**src/rtl/key_event_pkg.sv**
```systemverilog
// Shared constants for the keyboard event path: scan codes, event word bit
// positions and the prefix state encoding.
package key_event_pkg;

  localparam logic [7:0] SC_E0     = 8'hE0;
  localparam logic [7:0] SC_F0     = 8'hF0;
  localparam logic [7:0] SC_E1     = 8'hE1;
  localparam logic [7:0] SC_LSHIFT = 8'h12;
  localparam logic [7:0] SC_RSHIFT = 8'h59;
  localparam logic [7:0] SC_CTRL   = 8'h14;
  localparam logic [7:0] SC_ALT    = 8'h11;
  localparam logic [7:0] SC_CAPS   = 8'h58;

  localparam logic [7:0] SC_IGN_00 = 8'h00;
  localparam logic [7:0] SC_IGN_AA = 8'hAA;
  localparam logic [7:0] SC_IGN_FA = 8'hFA;
  localparam logic [7:0] SC_IGN_FE = 8'hFE;
  localparam logic [7:0] SC_IGN_FF = 8'hFF;

  // Bytes swallowed after E1 (pause sequence is E1 plus seven more bytes).
  localparam logic [2:0] DROP_LEN = 3'd7;

  localparam int EV_BREAK = 15;
  localparam int EV_EXT   = 14;
  localparam int EV_SHIFT = 13;
  localparam int EV_CTRL  = 12;
  localparam int EV_ALT   = 11;
  localparam int EV_CAPS  = 10;
  localparam int EV_RAW   = 9;

  typedef enum logic [2:0] {
    ST_IDLE   = 3'd0,
    ST_EXT    = 3'd1,
    ST_BRK    = 3'd2,
    ST_EXTBRK = 3'd3,
    ST_DROP   = 3'd4
  } prefix_state_e;

  function automatic logic is_ignore(input logic [7:0] b);
    return b inside {SC_IGN_00, SC_IGN_AA, SC_IGN_FA, SC_IGN_FE, SC_IGN_FF};
  endfunction

  function automatic logic is_modifier(input logic [7:0] b);
    return b inside {SC_LSHIFT, SC_RSHIFT, SC_CTRL, SC_ALT, SC_CAPS};
  endfunction

endpackage

```
**src/rtl/key_fifo.sv**
```systemverilog
// Synchronous event FIFO; a push into a full FIFO without a pop is dropped and
// flagged through a sticky overflow bit that an accepted pop clears.
module key_fifo #(
  parameter int DEPTH  = 16,
  parameter int ADDR_W = 4,
  parameter int WIDTH  = 16
) (
  input  logic              clk,
  input  logic              rst,
  input  logic              push_i,
  input  logic [WIDTH-1:0]  push_data_i,
  input  logic              pop_i,
  output logic [WIDTH-1:0]  head_o,
  output logic              empty_o,
  output logic [ADDR_W:0]   count_o,
  output logic              overflow_o
);

  localparam logic [ADDR_W:0] FULL_CNT = (ADDR_W + 1)'(DEPTH);

  logic [WIDTH-1:0]  mem_q [DEPTH];
  logic [ADDR_W-1:0] wr_ptr_q, rd_ptr_q;
  logic [ADDR_W:0]   count_q;
  logic              overflow_q;
  logic              full, empty, do_pop, do_push, drop;

  assign empty   = (count_q == '0);
  assign full    = (count_q == FULL_CNT);
  assign do_pop  = pop_i & ~empty;
  // A simultaneous pop frees the slot first, so a full FIFO still accepts.
  assign do_push = push_i & (~full | do_pop);
  assign drop    = push_i & full & ~do_pop;

  // NOTE: storage has no reset; only pointers and count decide validity.
  always_ff @(posedge clk) begin
    if (do_push) mem_q[wr_ptr_q] <= push_data_i;
  end

  // NOTE: sequential state uses non-blocking assignments so every register
  // samples pre-edge values regardless of statement order.
  always_ff @(posedge clk or posedge rst) begin
    if (rst) begin
      wr_ptr_q   <= '0;
      rd_ptr_q   <= '0;
      count_q    <= '0;
      overflow_q <= 1'b0;
    end else begin
      if (do_push) wr_ptr_q <= wr_ptr_q + 1'b1;
      if (do_pop)  rd_ptr_q <= rd_ptr_q + 1'b1;
      case ({do_push, do_pop})
        2'b10:   count_q <= count_q + 1'b1;
        2'b01:   count_q <= count_q - 1'b1;
        default: count_q <= count_q;
      endcase
      if (drop)        overflow_q <= 1'b1;
      else if (do_pop) overflow_q <= 1'b0;
    end
  end

  assign head_o     = empty ? '0 : mem_q[rd_ptr_q];
  assign empty_o    = empty;
  assign count_o    = count_q;
  assign overflow_o = overflow_q;

endmodule

```
**src/rtl/key_event_queue.sv**
```systemverilog
// PS/2 scan byte to key event converter: prefix FSM, modifier tracking and
// a FIFO of packed 16-bit event words drained by the CPU.
module key_event_queue
  import key_event_pkg::*;
#(
  parameter int DEPTH  = 16,
  parameter int ADDR_W = 4
) (
  input  logic              clk,
  input  logic              rst,
  input  logic              scan_valid,
  input  logic [7:0]        scan_byte,
  input  logic [7:0]        scan_ascii,
  input  logic              ren,
  output logic [15:0]       data,
  output logic              ready,
  output logic              overflow,
  output logic [ADDR_W:0]   count
);

  prefix_state_e state_q, state_d;
  logic [2:0]    drop_cnt_q, drop_cnt_d;
  logic          lshift_q, rshift_q, lctrl_q, rctrl_q, lalt_q, ralt_q, caps_q;
  logic          key_done, is_break, is_ext, raw, push, fifo_empty;
  logic [15:0]   event_word;

  // NOTE: every always_comb output gets a default first so no latch is inferred.
  always_comb begin
    state_d    = state_q;
    drop_cnt_d = drop_cnt_q;
    key_done   = 1'b0;
    is_break   = 1'b0;
    is_ext     = 1'b0;
    if (scan_valid) begin
      unique case (state_q)
        ST_IDLE: begin
          if (scan_byte == SC_E0) state_d = ST_EXT;
          else if (scan_byte == SC_F0) state_d = ST_BRK;
          else if (scan_byte == SC_E1) begin
            state_d    = ST_DROP;
            drop_cnt_d = DROP_LEN;
          end else if (!is_ignore(scan_byte)) key_done = 1'b1;
        end
        ST_EXT: begin
          if (scan_byte == SC_F0) state_d = ST_EXTBRK;
          else begin
            key_done = 1'b1;
            is_ext   = 1'b1;
            state_d  = ST_IDLE;
          end
        end
        ST_BRK, ST_EXTBRK: begin
          key_done = 1'b1;
          is_break = 1'b1;
          is_ext   = (state_q == ST_EXTBRK);
          state_d  = ST_IDLE;
        end
        ST_DROP: begin
          drop_cnt_d = drop_cnt_q - 3'd1;
          if (drop_cnt_q == 3'd1) state_d = ST_IDLE;
        end
        default: state_d = ST_IDLE;
      endcase
    end
  end

  assign raw  = (scan_ascii == 8'h00);
  assign push = key_done & ~is_modifier(scan_byte);

  always_comb begin
    event_word           = '0;
    event_word[EV_BREAK] = is_break;
    event_word[EV_EXT]   = is_ext;
    event_word[EV_SHIFT] = lshift_q | rshift_q;
    event_word[EV_CTRL]  = lctrl_q | rctrl_q;
    event_word[EV_ALT]   = lalt_q | ralt_q;
    event_word[EV_CAPS]  = caps_q;
    event_word[EV_RAW]   = raw;
    event_word[7:0]      = raw ? scan_byte : scan_ascii;
  end

  always_ff @(posedge clk or posedge rst) begin
    if (rst) begin
      state_q    <= ST_IDLE;
      drop_cnt_q <= '0;
      lshift_q   <= 1'b0;
      rshift_q   <= 1'b0;
      lctrl_q    <= 1'b0;
      rctrl_q    <= 1'b0;
      lalt_q     <= 1'b0;
      ralt_q     <= 1'b0;
      caps_q     <= 1'b0;
    end else begin
      state_q    <= state_d;
      drop_cnt_q <= drop_cnt_d;
      if (key_done) begin
        case (scan_byte)
          SC_LSHIFT: lshift_q <= ~is_break;
          SC_RSHIFT: rshift_q <= ~is_break;
          SC_CTRL:   if (is_ext) rctrl_q <= ~is_break; else lctrl_q <= ~is_break;
          SC_ALT:    if (is_ext) ralt_q  <= ~is_break; else lalt_q  <= ~is_break;
          SC_CAPS:   if (!is_break) caps_q <= ~caps_q;
          default:   ;
        endcase
      end
    end
  end

  key_fifo #(
    .DEPTH  (DEPTH),
    .ADDR_W (ADDR_W),
    .WIDTH  (16)
  ) u_fifo (
    .clk         (clk),
    .rst         (rst),
    .push_i      (push),
    .push_data_i (event_word),
    .pop_i       (ren),
    .head_o      (data),
    .empty_o     (fifo_empty),
    .count_o     (count),
    .overflow_o  (overflow)
  );

  assign ready = ~fifo_empty;

endmodule

```
**config.mk**
```make
export PLATFORM = asap7
export DESIGN_NAME = key_event_queue
export DESIGN_NICKNAME = d
export VERILOG_FILES = /design/src/rtl/key_event_pkg.sv /design/src/rtl/key_fifo.sv /design/src/rtl/key_event_queue.sv
export SDC_FILE = /design/constraint.sdc
export NUM_CORES = 1
export LEC_CHECK = 0
export BUFFER_PORTS_ARGS = -buffer_cell BUFx3_ASAP7_75t_R
export CORE_ASPECT_RATIO = 0.9
export CORE_UTILIZATION = 35
export CORNER = WC
export CTS_BUF_LIST = BUFx2_ASAP7_75t_R
export CTS_CLUSTER_SIZE = 40
export DETAILED_ROUTE_END_ITERATION = 6
export PLACE_DENSITY_LB_ADDON = 0.3
export REMOVE_ABC_BUFFERS = 1
export SLEW_MARGIN = 5
export SYNTH_ARGS = -nofsm -noshare
export SYNTH_HDL_FRONTEND = slang
export SYNTH_SLANG_ARGS = --single-unit
```
**constraint.sdc**
```tcl
# times in ps, capacitances in fF
create_clock -name clk -period 720 [get_ports clk]
set_clock_uncertainty 5 [all_clocks]
set_input_delay 36 -clock clk [delete_from_list [all_inputs] [get_ports clk]]
set_output_delay 36 -clock clk [all_outputs]
set_load 2 [all_outputs]
```
### Yosys cells after proc, flatten, opt, wreduce, memory -nomap -nowiden

Memory sizes are Yosys's and may differ from the RTL's.
Cells that the tools add are included.

| cells by class | value |
|---|---|
| mux-type cells | 28 |
| add/sub/neg operators | 5 |
| reductions and logical operators | 19 |
| bitwise operators | 16 |
| equality and inequality tests | 25 |

Operator list:

| kind | count |
|---|---|
| equality test 8 bit (second input constant) | 7 |
| equality test 8 x 5 -> 1 bit (second input constant) | 3 |
| two-way mux 3 bit | 7 |
| AND reduction 3 bit | 6 |
| equality test 8 x 7 -> 1 bit (second input constant) | 2 |
| zero test 8 bit | 2 |
| two-way mux 16 bit | 1 |
| two-way mux 1 bit | 13 |
| case mux 5 bit (2 select lines) | 1 |
| nonzero test 5 bit | 2 |
| case mux 3 bit (3 select lines) | 1 |
| adder 4 x 1 -> 4 bit (second input constant) | 2 |
| two-way mux 8 bit | 1 |
| inequality test 2 bit (second input constant) | 4 |
| inverter 1 bit | 7 |
| equality test 3 x 1 -> 1 bit (second input constant) | 2 |
| equality test 3 x 2 -> 1 bit (second input constant) | 2 |
| case mux 3 bit (2 select lines) | 1 |
| nonzero test 2 bit | 3 |
| adder 5 x 1 -> 5 bit (second input constant) | 1 |
| bitwise AND 1 bit | 5 |
| equality test 5 bit (second input constant) | 1 |
| zero test 5 bit | 1 |
| AND reduction 5 bit | 1 |
| other kinds (13) | 17 |

| word-level totals | value |
|---|---|
| input port bits | 20 |
| RAM bits | 240 |
| output and inout bits | 23 |
| memories | 1 |
| register bits after elaboration | 27 |

Memory list:

| memory | words | bits a word | read ports | clocked after Yosys merged registers in | wr ports | RTL line | RTL |
|---|---|---|---|---|---|---|---|
| u_fifo.mem_q | 16 | 15 | 1 | 0 | 1 | key_fifo.sv:21 | `logic [WIDTH-1:0] mem_q [DEPTH];` |

### Logic depth before layout (Yosys ltp)

Gate-level depths: netlist (run 1).

| depth | value |
|---|---|
| word-level depth | 12 |
| depth in mapped cells | 13 |
| gate-level depth less buffers | 10 |

### By module

A second synthesis (run 1) with hierarchy kept.

| second synthesis, totals | value |
|---|---|
| cell total of the unflattened synthesis | 1581 |
| area, all modules | 200.562 µm² |

By module, submodules not included:

| module | cells an instance | seq. area each (µm²) | instances | area each (µm²) |
|---|---|---|---|---|
| key_fifo | 1447 | 79.957 | 1 | 184.568 |
| key_event_queue | 134 | 4.928 | 1 | 15.994 |

### Worst setup path before layout (run 1)

Ideal clock, no wire load.

| path | value |
|---|---|
| path type | reg-to-reg |
| start point | reg u_fifo.count_q[2] (netlist: u_fifo.count_o[2]) |
| end point | reg u_fifo.count_q[2] (netlist: u_fifo.count_o[2]) |
| data arrival time | 555.6 ps |
| setup slack | 124.8 ps |
| period minus slack after synthesis | 595.2 ps |
| path buffers | 2 |
| stages on the path, launching flop included | 12 |
| path through | DFFASRHQNx1 -> INVx1 -> OR5x1 -> BUFx2 -> AND2x2 -> OA21x2 -> BUFx2 -> FAx1 -> INVx1 -> AND2x2 -> AO22x1 -> XNOR2x2 |

| between the ends | value |
|---|---|
| word-level cells in the longest chain between the ends | 7 |

RTL lines:

| item | RTL line | RTL |
|---|---|---|
| from (decl) | key_fifo.sv:23 | `logic [ADDR_W:0] count_q;` |
| from (signal assigned) | key_fifo.sv:51 | `2'b10: count_q <= count_q + 1'b1;` |
| from (signal assigned) | key_fifo.sv:52 | `2'b01: count_q <= count_q - 1'b1;` |
| from (signal assigned) | key_fifo.sv:53 | `default: count_q <= count_q;` |
| zero test 5 bit | key_fifo.sv:27 | `assign empty = (count_q == '0);` |
| inverter 1 bit | key_fifo.sv:29 | `assign do_pop = pop_i & ~empty;` |
| bitwise AND 1 bit | key_fifo.sv:29 |  |
| OR 1 bit | key_fifo.sv:31 | `assign do_push = push_i & (~full \| do_pop);` |
| bitwise AND 1 bit | key_fifo.sv:31 |  |
| equality test 2 x 1 -> 1 bit or equality test 2 bit (tied branches) | key_fifo.sv:50 | `case ({do_push, do_pop})` |
| case mux 5 bit (2 select lines) or nonzero test 2 bit (tied branches) | - |  |

Several ways; a longest one is shown, not always the timed one.
A chain may end at the register's enable or synchronous reset.

### Worst setup path after layout (run 1)

| path | value |
|---|---|
| start point | reg u_fifo.rd_ptr_q[1] |
| end point | out data[14] |

| between the ends | value |
|---|---|
| word-level cells in the longest chain between the ends | 2 |

RTL lines:

| item | RTL line | RTL |
|---|---|---|
| from (decl) | key_fifo.sv:22 | `logic [ADDR_W-1:0] wr_ptr_q, rd_ptr_q;` |
| from (signal assigned) | key_fifo.sv:49 | `if (do_pop) rd_ptr_q <= rd_ptr_q + 1'b1;` |
| memory read (16 x 15 bit) | - |  |
| two-way mux 16 bit | key_fifo.sv:60 | `assign head_o = empty ? '0 : mem_q[rd_ptr_q];` |
| to (decl) | key_event_queue.sv:15 | `output logic [15:0] data,` |

No other way between the ends.

==> results of run 1 <==
-- how the worst min path moves through the flow --
stage                                             start                            end  slack (ps)  cells after the start
after floorplan                              scan_valid         state_q[0]$_DFFE_PP0P_          50                      2
after global placement    u_fifo.mem_q[15][3]$_DFFE_PP_  u_fifo.mem_q[15][3]$_DFFE_PP_          73                      1
after detailed placement  u_fifo.mem_q[15][9]$_DFFE_PP_  u_fifo.mem_q[15][9]$_DFFE_PP_          74                      1
after CTS                                 scan_ascii[7]  u_fifo.mem_q[13][7]$_DFFE_PP_           1                      3
after global routing                      scan_ascii[2]   u_fifo.mem_q[8][2]$_DFFE_PP_           4                      4
final                                      scan_byte[3]             lalt_q$_DFFE_PP0P_          20                      7
-- area by class of cell --
cell class,instances,area (sq um),share of cell area
Clock buffer,69,5.03,0.0244
Inverter,161,7.09,0.0343
Sequential cell,267,80.2,0.389
Tie cell,28,1.22,0.00594
Timing Repair Buffer,129,10.7,0.0521
Tap cell,164,4.78,0.0232
Clock inverter,9,0.525,0.00254
Multi-Input combinational cell,988,96.7,0.469
-- Yosys cell counts (all sizes together) --
master,count,share of area
NAND2,347,0.16
TIELO,1,0.00022
FA,1,0.0010
OA21,235,0.12
OR3,69,0.031
AND3,37,0.017
AO22,1,0.00067
DFFHQN,240,0.36
AOI211,2,0.0018
INV,161,0.036
AND5,5,0.0030
AO21,37,0.017
AND2,8,0.0036
AND4,16,0.0084
OA22,1,0.00075
OR2,10,0.0045
AO32,4,0.0024
OR4,11,0.0057
NOR3,2,0.0016
BUF,132,0.058
NOR2,29,0.013
XNOR2,13,0.011
OA211,122,0.073
OAI21,3,0.0018
OR5,19,0.011
DFFASRHQN,27,0.052
AOI21,16,0.0095
TIEHI,1,0.00022
-- kinds of logic after synthesis --
family                     share of synthesized area
DFF                                            0.410
and+or+nand+nor                                0.254
buffers and inverters                         0.0944
adders and majority gates                    0.00104
xor gates and xnor gates                      0.0107
other                                       0.000448
AOI/OAI and AO/OA                              0.229
-- worst reg2reg max path, stage by stage (launching register included) --
cell and delay, ps:
DFFASRHQNx1_ASAP7_75t_R 120, AND2x2_ASAP7_75t_R 54, NAND2x1_ASAP7_75t_R 19, OR5x1_ASAP7_75t_R 74, OA22x2_ASAP7_75t_R 83, OR5x1_ASAP7_75t_R 86
BUFx2_ASAP7_75t_R 91, NAND2x1_ASAP7_75t_R 58, OA21x2_ASAP7_75t_R 40
-- metal layers --
| layer | global-route usage | wire length (microns) | part of all wire | vias to the layer above |
|---|---|---|---|---|
| M5 | 0.0146 | 91 | 0.021 | 2 |
| M6 | 0 | 1 | 0.00023 | 0 |
| M7 | 0 | 0 | 0 | - |
| M3 | 0.149 | 1980 | 0.46 | 655 |
| M4 | 0.0188 | 332 | 0.077 | 91 |
| M1 | - | - | - | 5286 |
| M2 | 0.193 | 1900 | 0.44 | 7725 |
-- state kept, by name, summed over array words and instances (netlist names), 3 cells and up --
signal / flops
u_fifo.mem_q: 240
u_fifo.count_o: 5
u_fifo.rd_ptr_q: 4
u_fifo.wr_ptr_q: 4
drop_cnt_q: 3
state_q: 3
-- what timing repair did --
action                                  4_1_cts  5_1_grt
setup buffers                                 0        0
cloned                                        0        0
pin swaps                                     0        2
hold buffers                                 40        6
resized for setup                             1        9
endpoints found under the hold margin       111       22
endpoints found under the setup margin        1       14
-- stage by stage --
step / std cells / power [mW] / TNS, ps / cell area (sq um) / hold slack, ps
after floorplan: 1444 / 1.20 / -16559 / 185 / 50.3
after global placement: 1691 / 1.34 / 0 / 197 / 73.0
after detailed placement: 1691 / 1.34 / 0 / 197 / 73.6
after CTS: 1809 / 1.54 / 0 / 206 / 1.39
after global routing: 1815 / 1.59 / -27.4 / 206 / 3.76
final: 1815 / 1.53 / 0 / 206 / 19.7
-- power by group --
| part | switching, mW | internal (mW) |
|---|---|---|
| Combinational | 0.317 | 0.393 |
| Clock | 0.126 | 0.0762 |
| Sequential | 0.0829 | 0.535 |
-- layout by cell type (no fill, tap or decap), types with 19 or more instances in the layout --
cell / instances
AND3x1_ASAP7_75t_R: 37
AO21x1_ASAP7_75t_R: 34
BUFx2_ASAP7_75t_R: 138
BUFx3_ASAP7_75t_R: 53
DFFASRHQNx1_ASAP7_75t_R: 27
DFFHQNx1_ASAP7_75t_R: 240
INVx1_ASAP7_75t_R: 158
NAND2x1_ASAP7_75t_R: 347
NOR2x1_ASAP7_75t_R: 29
OA211x2_ASAP7_75t_R: 122
OA21x2_ASAP7_75t_R: 235
OR3x1_ASAP7_75t_R: 69
OR5x1_ASAP7_75t_R: 19
TIEHIx1_ASAP7_75t_R: 27
==> Implementation_results.wiki, run 1 <==
{| class="wikitable"
! Metric !! Value
|-
| Share of the core filled with cells in the final layout || 0.375
|-
| Total leakage power || 2340 nW
|-
| Max-slew violation total from the final report || 0
|-
| Transition time of the tightest slew-check pin || 250 ps
|-
| Count of final hold-check violations || 0
|-
| Fin worst setup slack || 4.97 ps
|-
| Maximum achievable frequency || 1400 MHz
|-
| CTS tree || built
|-
| Die span in x || ~27 microns
|-
| Post-DP HPWL || 2540 microns
|-
| Via count of the first global-routing pass || 11765
|-
| Number of standard-cell rows in the floorplan || 82
|-
| Clock sinks || 267
|-
| RSZ-0062 raised after global routing || yes
|-
| Status || finished clean
|-
| Worst Path Max Fanout || 94
|-
| Critical path class || flop to output port
|-
| Total Nets Final || roughly 1600
|-
| Worst relative slew slack || 0.218
|-
| Most used cell along the critical path || OA211x2_ASAP7_75t_R
|-
| Setup slack at placement || 82.5 ps
|-
| Register-to-Register Path Depth || 8
|-
| Total of warnings raised by yosys || 1
|-
| Reg2Reg Launch Point || state_q[0]$_DFFE_PP0P_
|-
| Worst-skew pair later-pin latency || 160 ps
|-
| Post-Synthesis Cell Area || just under 200 sq um
|-
| Final period utilization || 0.993
|-
| Launching element of the worst setup path || u_fifo.rd_ptr_q[1]$_DFFE_PP0P_
|-
| Number of H-tree levels || 2
|-
| Pin count of the biggest net entering global routing || 95
|-
| Final WL || 4310 microns
|-
| Maximum single-stage delay on the critical path || 111 ps
|-
| Number of routed nets with antenna violations || 0
|-
| Die area || around 660 sq um
|-
| Slowest cell on crit path || DFFASRHQNx1_ASAP7_75t_R
|-
| Num CTS Buffers || 48
|-
| Area growth from synthesis to layout || 5.56%
|-
| MaxCap Viol Count || 0
|-
| Cell Chain, Critical Path || BUFx10 -> OA211x2 -> OR3x1 -> OA211x2 -> OA21x2 -> BUFx3
|-
| Per-cell via count in the routed design || 7.58
|-
| Grt total ovfl || 0
|-
| Total iterations of the first detailed-routing run || 4
|-
| Final Wtd Congestion || 0.543
|-
| Endpoint of the lowest-slack register-to-register path || u_fifo.mem_q[13][6]$_DFFE_PP_
|-
| Initial cell density of the core || 0.355
|-
| Cell area power density || about 7400 mW/mm^2
|-
| Buffers & Inverters on Critical Path || 2
|-
| Share of synthesized area occupied by flip-flops and latches || 0.410
|-
| Crit path time final || 715 ps
|-
| Max rail drop VDD || 2890 uV
|-
| FF-to-FF setup slack || between 50 and 60 ps
|-
| DRT iter0 DRCs || 250
|-
| Detailed-route DRC error count || 0
|-
| Average size of a mapped cell || between 0.1 and 0.15 sq um
|-
| Global-route wire length before repair || 6450 microns
|-
| Critical Path Sink || data[14]
|-
| WP data arrival || 674 ps
|-
| Distinct cells, synth || 32
|-
| Final antenna diode count || 0
|-
| Filler Cell Count || 2606
|-
| Number of cells on the critical path || 6
|-
| Crit path max-delay family || compound AO/OA/AOI/OAI gates
|-
| Fraction of layout instances using a drive strength above 1 || 0.365
|-
| CP Data Required Time || slightly below 700 ps
|-
| Wire length per cell || roughly 2.4 microns
|-
| Total number of vias || around 14000
|-
| Final count of negative-setup-slack endpoints || 0
|-
| Register bit total from synthesis || around 270
|-
| Crit start category || flop
|-
| Nature of the critical path endpoint || output port
|-
| Buffers on Ports || 41
|-
| Gr usage total || 0.0772
|-
| Std-Cell Core Area || 550 sq um
|-
| Clock-pin transition on the worst setup and hold timing paths || approximately 44 ps
|-
| CTS max path bufs || 3
|-
| Mapped Cells || 1550
|-
| Die Height || roughly 24 microns
|-
| Number of I/O pins || 43
|-
| Master cell of the clock root buffer || BUFx2_ASAP7_75t_R
|-
| Hold crit path type || primary input to flop
|}
(Power assumes the default switching activity.)
==> run 2, diff against run 1 <==
MAX_ROUTING_LAYER = M5   (was not set)
==> run 2 against run 1 <==
Compared with the run above: utilization is essentially flat; setup slack gained 2.3 ps; global-route usage grew 2.3 points; combinational power is essentially flat; total power grew 0.17%; maximum frequency grew 0.32%; via count shrank 1.0%; wire length shrank 1.3%; clock power is essentially flat; final cell count is essentially flat; die area is the same; register-to-register slack gained 9 ps; largest power group unchanged; highest routed layer is now M5.
==> Implementation_results.wiki, run 2 (synthesis gave the netlist of run 1 again) <==
{| class="wikitable"
! Metric !! Value
|-
| Max-slew violation total from the final report || 0
|-
| Worst Path Max Fanout || 82
|-
| Critical path class || flop to output port
|-
| Per-cell via count in the routed design || 7.50
|-
| Final antenna diode count || 0
|-
| Count of final hold-check violations || 0
|-
| Final Wtd Congestion || about 0.6
|-
| Combined flip-flop and latch cell area || 80.2 sq um
|-
| Die Height || about 24 microns
|-
| Share of power burned in combinational logic || 0.464
|-
| Clock-pin transition on the worst setup and hold timing paths || ~39 ps
|-
| Master cell of the clock root buffer || BUFx2_ASAP7_75t_R
|-
| M4 Wirelength || 294 microns
|-
| NetSw || 0.523 mW
|-
| Total negative slack || 0 ps
|-
| Number of standard-cell rows in the floorplan || between 80 and 90
|-
| Number of routed nets with antenna violations || 0
|-
| Clock sinks || 267
|-
| Number of H-tree levels || 2
|-
| Flop pwr share || 0.403
|-
| Initial cell density of the core || 0.355
|-
| Commonest non-fill, non-tap cell in the layout || NAND2x1_ASAP7_75t_R
|-
| Fraction of layout instances using a drive strength above 1 || 0.365
|-
| Share of power burned in the clock network || 0.133
|-
| Final count of negative-setup-slack endpoints || 0
|-
| Amount of wire on M3 after detailed routing || 1960 microns
|-
| M2 wire length || about 1900 microns
|-
| Setup slack at placement || 84.0 ps
|-
| Crit start category || flop
|-
| Commonest cells after routing, fill and taps aside || NAND2x1_ASAP7_75t_R, DFFHQNx1_ASAP7_75t_R, OA21x2_ASAP7_75t_R
|-
| Max reg flops || 240
|-
| Post-DP HPWL || 2540 microns
|-
| Global-route wire length before repair || 6460 microns
|-
| CTS tree || built
|-
| Final period utilization || 0.990
|-
| Total Nets Final || between 1500 and 2000
|-
| Total cell area at the placement stage || 197 sq um
|-
| Total leakage power || between 2000 and 2500 nW
|-
| Via count of the first global-routing pass || 11889
|-
| Worst hold slack || 17.9 ps
|-
| RSZ-0062 raised after global routing || no
|-
| Maximum achievable frequency || 1400 MHz
|-
| Multi-input gate area in the final layout || 96.7 sq um
|-
| Detailed-route DRC error count || 0
|-
| Design internal power || 1.01 mW
|-
| CP Data Required Time || 679 ps
|-
| Number of I/O pins || 43
|-
| Total power of the final layout || 1.54 mW
|-
| Total number of vias || 13616
|-
| Final WL || about 4300 microns
|-
| Nature of the critical path endpoint || output port
|-
| Gr usage total || 0.100
|-
| Hold crit path type || primary input to flop
|-
| Cell area power density || 7430 mW/mm^2
|-
| Worst relative slew slack || 0.251
|-
| Num CTS Buffers || 48
|-
| Grt total ovfl || 0
|-
| Total instance count after detailed placement || 1691
|-
| Biggest register || u_fifo.mem_q
|-
| Filler Cell Count || about 2600
|-
| Pin count of the biggest net entering global routing || between 90 and 100
|-
| Total iterations of the first detailed-routing run || 4
|-
| Wire length per cell || 2.34 microns
|-
| WP data arrival || 672 ps
|-
| Worst-skew pair later-pin latency || 157 ps
|-
| MaxCap Viol Count || 0
|-
| Transition time of the tightest slew-check pin || approximately 240 ps
|-
| Fraction of power spent switching nets || 0.341
|-
| Status || finished clean
|-
| Die area || 657 sq um
|-
| Std-Cell Core Area || 550 sq um
|-
| Die span in x || 26.9 microns
|-
| Crit path time final || approximately 710 ps
|-
| Area growth from synthesis to layout || 5.68%
|-
| Share of the core filled with cells in the final layout || 0.376
|-
| Final std cells w/o fill || 1816
|-
| Buffers on Ports || 41
|-
| Fin worst setup slack || 7.25 ps
|-
| Total non-filler cell area in the finished layout || a little over 200 sq um
|-
| CTS max path bufs || 3
|-
| Max rail drop VDD || 2540 uV
|-
| DRT iter0 DRCs || 227
|}
run 2: changes by cell type in the layout (fill, tap and decap cells not counted):
cell,delta
BUFx10_ASAP7_75t_R,-1
INVx2_ASAP7_75t_R,-5
BUFx3_ASAP7_75t_R,+1
BUFx5_ASAP7_75t_R,+1
BUFx2_ASAP7_75t_R,+4
BUFx12f_ASAP7_75t_R,+1
INVx4_ASAP7_75t_R,+1
BUFx4f_ASAP7_75t_R,-1
run 2: area by class of cell:
cell class,count,share of cell area
Clock buffer,74,0.0261
Sequential cell,267,0.388
Tie cell,28,0.00593
Timing Repair Buffer,129,0.0524
Multi-Input combinational cell,988,0.468
Inverter,161,0.0343
Clock inverter,5,0.00155
Tap cell,164,0.0232
run 2: routing by layer:
metal  vias to the layer above  share of wire  GRT usage
M1                        5287              -          -
M2                        7654           0.45      0.193
M3                         579           0.46      0.150
M4                          96          0.069     0.0177
M5                           0          0.020     0.0137
M6                           0              0          -
M7                           -              0          -
run 2: worst max-delay path, stage by stage, from the launching register on:
cell and delay (ps):
DFFASRHQNx1_ASAP7_75t_R 105, BUFx3_ASAP7_75t_R 55, BUFx12f_ASAP7_75t_R 45, OA211x2_ASAP7_75t_R 96, OR3x1_ASAP7_75t_R 46, AND3x1_ASAP7_75t_R 28, OA21x2_ASAP7_75t_R 37, BUFx3_ASAP7_75t_R 30
run 2: worst paths after layout:
kind | startpoint | endpoint | slack [ps] | cells after the start
min | scan_byte[2] | rctrl_q$_DFFE_PP0P_ | 18 | 6
min reg2reg | u_fifo.mem_q[15][9]$_DFFE_PP_ | u_fifo.mem_q[15][9]$_DFFE_PP_ | 73 | 1
max in group asynchronous | rst | u_fifo.rd_ptr_q[2]$_DFFE_PP0P_ | 604 | 7
max reg2reg | state_q[0]$_DFFE_PP0P_ | u_fifo.count_o[2]$_DFFE_PP0P_ | 65 | 10
max | u_fifo.rd_ptr_q[1]$_DFFE_PP0P_ | data[12] | 7 | 7
min in group asynchronous | rst | state_q[2]$_DFFE_PP0P_ | 42 | 7
run 2: what timing repair did:
item / 4_1_cts / 5_1_grt
endpoints found under the hold margin: 123 / 23
setup buffers: 0 / 1
hold buffers: 42 / 3
pin swaps: 0 / 2
resized for setup: 1 / 11
setup endpoints to repair: 1 / 14
run 2: power groups by stage:
stage	clock network, mW	logic, mW	registers (mW)
2_1_floorplan	0	0.530	0.666
3_3_place_gp	0	0.704	0.633
3_5_place_dp	0	0.707	0.633
4_1_cts	0.209	0.711	0.619
5_1_grt	0.223	0.750	0.625
6_report	0.205	0.712	0.619
==> run 3, diff against run 2 <==
CORE_MARGIN = 2.5   (was not set)
==> run 3 against run 2 <==
Compared with the run above: largest cell class unchanged; sequential power barely moved; clock-buffer cell count did not move; setup slack improved by 22 ps; critical path type unchanged; hold slack better by 2.2 ps; register-to-register slack better by 3 ps; final cell count grew 0.28%; wire length grew 2.8%; combinational power about the same; first-iteration DRC count is 46% higher.
==> Implementation_results.wiki, run 3 (synthesis gave the netlist of run 1 again) <==
{| class="wikitable"
! Metric !! Value
|-
| Status || finished clean
|-
| Transition time of the tightest slew-check pin || 276 ps
|-
| WP data arrival || 649 ps
|-
| Commonest non-fill, non-tap cell in the layout || NAND2x1_ASAP7_75t_R
|-
| Num CTS Buffers || 48
|-
| Worst-skew pair later-pin latency || ~160 ps
|-
| Final WL || 4370 microns
|-
| Number of standard-cell rows in the floorplan || 82
|-
| Final count of negative-setup-slack endpoints || 0
|-
| Per-cell via count in the routed design || roughly 7.5
|-
| Number of routed nets with antenna violations || 0
|-
| Total cell area at the placement stage || 197 sq um
|-
| Post-DP HPWL || 2580 microns
|-
| Buffers on Ports || slightly above 40
|-
| Commonest cells after routing, fill and taps aside || NAND2x1_ASAP7_75t_R, DFFHQNx1_ASAP7_75t_R, OA21x2_ASAP7_75t_R
|-
| Max-slew violation total from the final report || 0
|-
| Clock-pin transition on the worst setup and hold timing paths || between 40 and 50 ps
|-
| CP Data Required Time || a little under 700 ps
|-
| Filler Cell Count || 2667
|-
| Final period utilization || 0.959
|-
| Count of final hold-check violations || 0
|-
| Hold crit path type || primary input to flop
|-
| Worst relative slew slack || 0.138
|-
| Die Height || 27.4 microns
|-
| Pin count of the biggest net entering global routing || 87
|-
| Nature of the critical path endpoint || output port
|-
| Global-route wire length before repair || 6570 microns
|-
| RSZ-0062 raised after global routing || yes
|-
| Maximum achievable frequency || 1450 MHz
|-
| MaxCap Viol Count || 0
|-
| Combined flip-flop and latch cell area || ~80 sq um
|-
| CTS tree || built
|-
| Max rail drop VDD || 2340 uV
|-
| Number of H-tree levels || 2
|-
| Total non-filler cell area in the finished layout || 207 sq um
|-
| Register-to-Register Path Depth || 10
|-
| Area growth from synthesis to layout || 5.80%
|-
| Max reg flops || 240
|-
| Total Nets Final || 1642
|-
| Clock sinks || 267
|-
| Std-Cell Core Area || roughly 550 sq um
|-
| Die area || 820 sq um
|-
| DRT iter0 DRCs || around 330
|-
| Hold Path Depth || 4
|-
| Grt total ovfl || 0
|-
| Worst Path Max Fanout || 86
|-
| Number of I/O pins || 43
|-
| Initial cell density of the core || 0.355
|-
| Post-CTS Setup Bufs || 0
|-
| Total leakage power || approximately 2300 nW
|-
| Cell area power density || between 7000 and 8000 mW/mm^2
|-
| Via count of the first global-routing pass || 11963
|-
| Detailed-route DRC error count || 0
|-
| Biggest register || u_fifo.mem_q
|-
| Total number of vias || between 10000 and 15000
|-
| Die span in x || 29.9 microns
|-
| Crit start category || flop
|-
| Multi-input gate area in the final layout || 96.7 sq um
|-
| Total instance count after detailed placement || 1685
|-
| Final Wtd Congestion || 0.579
|-
| Total power of the final layout || roughly 1.5 mW
|-
| Final std cells w/o fill || 1821
|-
| Gr usage total || 0.0807
|-
| Fraction of layout instances using a drive strength above 1 || 0.364
|-
| Critical path class || flop to output port
|-
| Final antenna diode count || 0
|-
| Crit path time final || 690 ps
|-
| CTS max path bufs || 3
|-
| Master cell of the clock root buffer || BUFx2_ASAP7_75t_R
|-
| Total iterations of the first detailed-routing run || 4
|-
| Wire length per cell || 2.40 microns
|}
## run 3: changes by cell type in the layout (fill, tap and decap cells not counted), moves of 2 or more
cell | before | now
BUFx3_ASAP7_75t_R | 54 | 50
INVx1_ASAP7_75t_R | 158 | 163
BUFx8_ASAP7_75t_R | 0 | 2
INVx3_ASAP7_75t_R | 0 | 3
BUFx2_ASAP7_75t_R | 142 | 146
BUFx5_ASAP7_75t_R | 3 | 1
## run 3: routing by layer
metal,GRT usage,wire (microns),part of all wire,vias up
M4,0.0172,367,0.084,96
M2,0.158,1960,0.45,7688
M5,0.0129,100,0.023,0
M6,-,0,0,0
M1,-,-,-,5291
M7,-,0,0,-
M3,0.114,1940,0.44,608
## run 3: critical path: stages (launching register included)
cell and delay [ps]:
DFFASRHQNx1_ASAP7_75t_R 107, BUFx8_ASAP7_75t_R 75, OA211x2_ASAP7_75t_R 95, OR3x1_ASAP7_75t_R 49, AND3x1_ASAP7_75t_R 28, OA21x2_ASAP7_75t_R 39
BUFx3_ASAP7_75t_R 31
## run 3: timing repair
action,CTS,global route
gates cloned,0,0
resized for setup,3,7
endpoints found under the setup margin,8,12
hold endpoints to repair,177,17
pin swaps,0,0
hold buffers,47,3
## run 3: stage by stage
stage	util	setup WS, ps	TNS, ps	hold WS (ps)
3_3_place_gp	0.358	91.2	0	73.3
2_1_floorplan	-	-945	-16559	50.3
6_report	0.376	29.7	0	20.1
3_5_place_dp	0.358	83.5	0	74.0
5_1_grt	0.376	-3.56	-9.10	0.139
4_1_cts	0.375	2.19	0	0.468
## run 3: report_power, final
| part | internal [mW] | total [mW] | switching (mW) |
|---|---|---|---|
| registers | 0.535 | 0.619 | 0.0833 |
| logic | 0.395 | 0.715 | 0.318 |
| clock network | 0.0824 | 0.210 | 0.128 |
## run 3: worst paths after layout
path | start | end | slack (ps)
min | scan_ascii[3] | u_fifo.mem_q[13][3]$_DFFE_PP_ | 20
max reg2reg | state_q[0]$_DFFE_PP0P_ | u_fifo.count_o[2]$_DFFE_PP0P_ | 68
max | u_fifo.rd_ptr_q[1]$_DFFE_PP0P_ | data[0] | 30
min reg2reg | u_fifo.mem_q[15][11]$_DFFE_PP_ | u_fifo.mem_q[15][11]$_DFFE_PP_ | 73
max in group asynchronous | rst | state_q[2]$_DFFE_PP0P_ | 610
min in group asynchronous | rst | u_fifo.count_o[3]$_DFFE_PP0P_ | 32
## run 3: final cells by class
| cell class | count | area share |
|---|---|---|
| clock buffer | 74 | 0.0261 |
| inverter | 161 | 0.0343 |
| clock inverter | 12 | 0.00331 |
| sequential | 267 | 0.388 |
| multi-input combinational | 988 | 0.468 |
| tie | 28 | 0.00592 |
| tap | 164 | 0.0231 |
| timing repair buffer | 127 | 0.0516 |
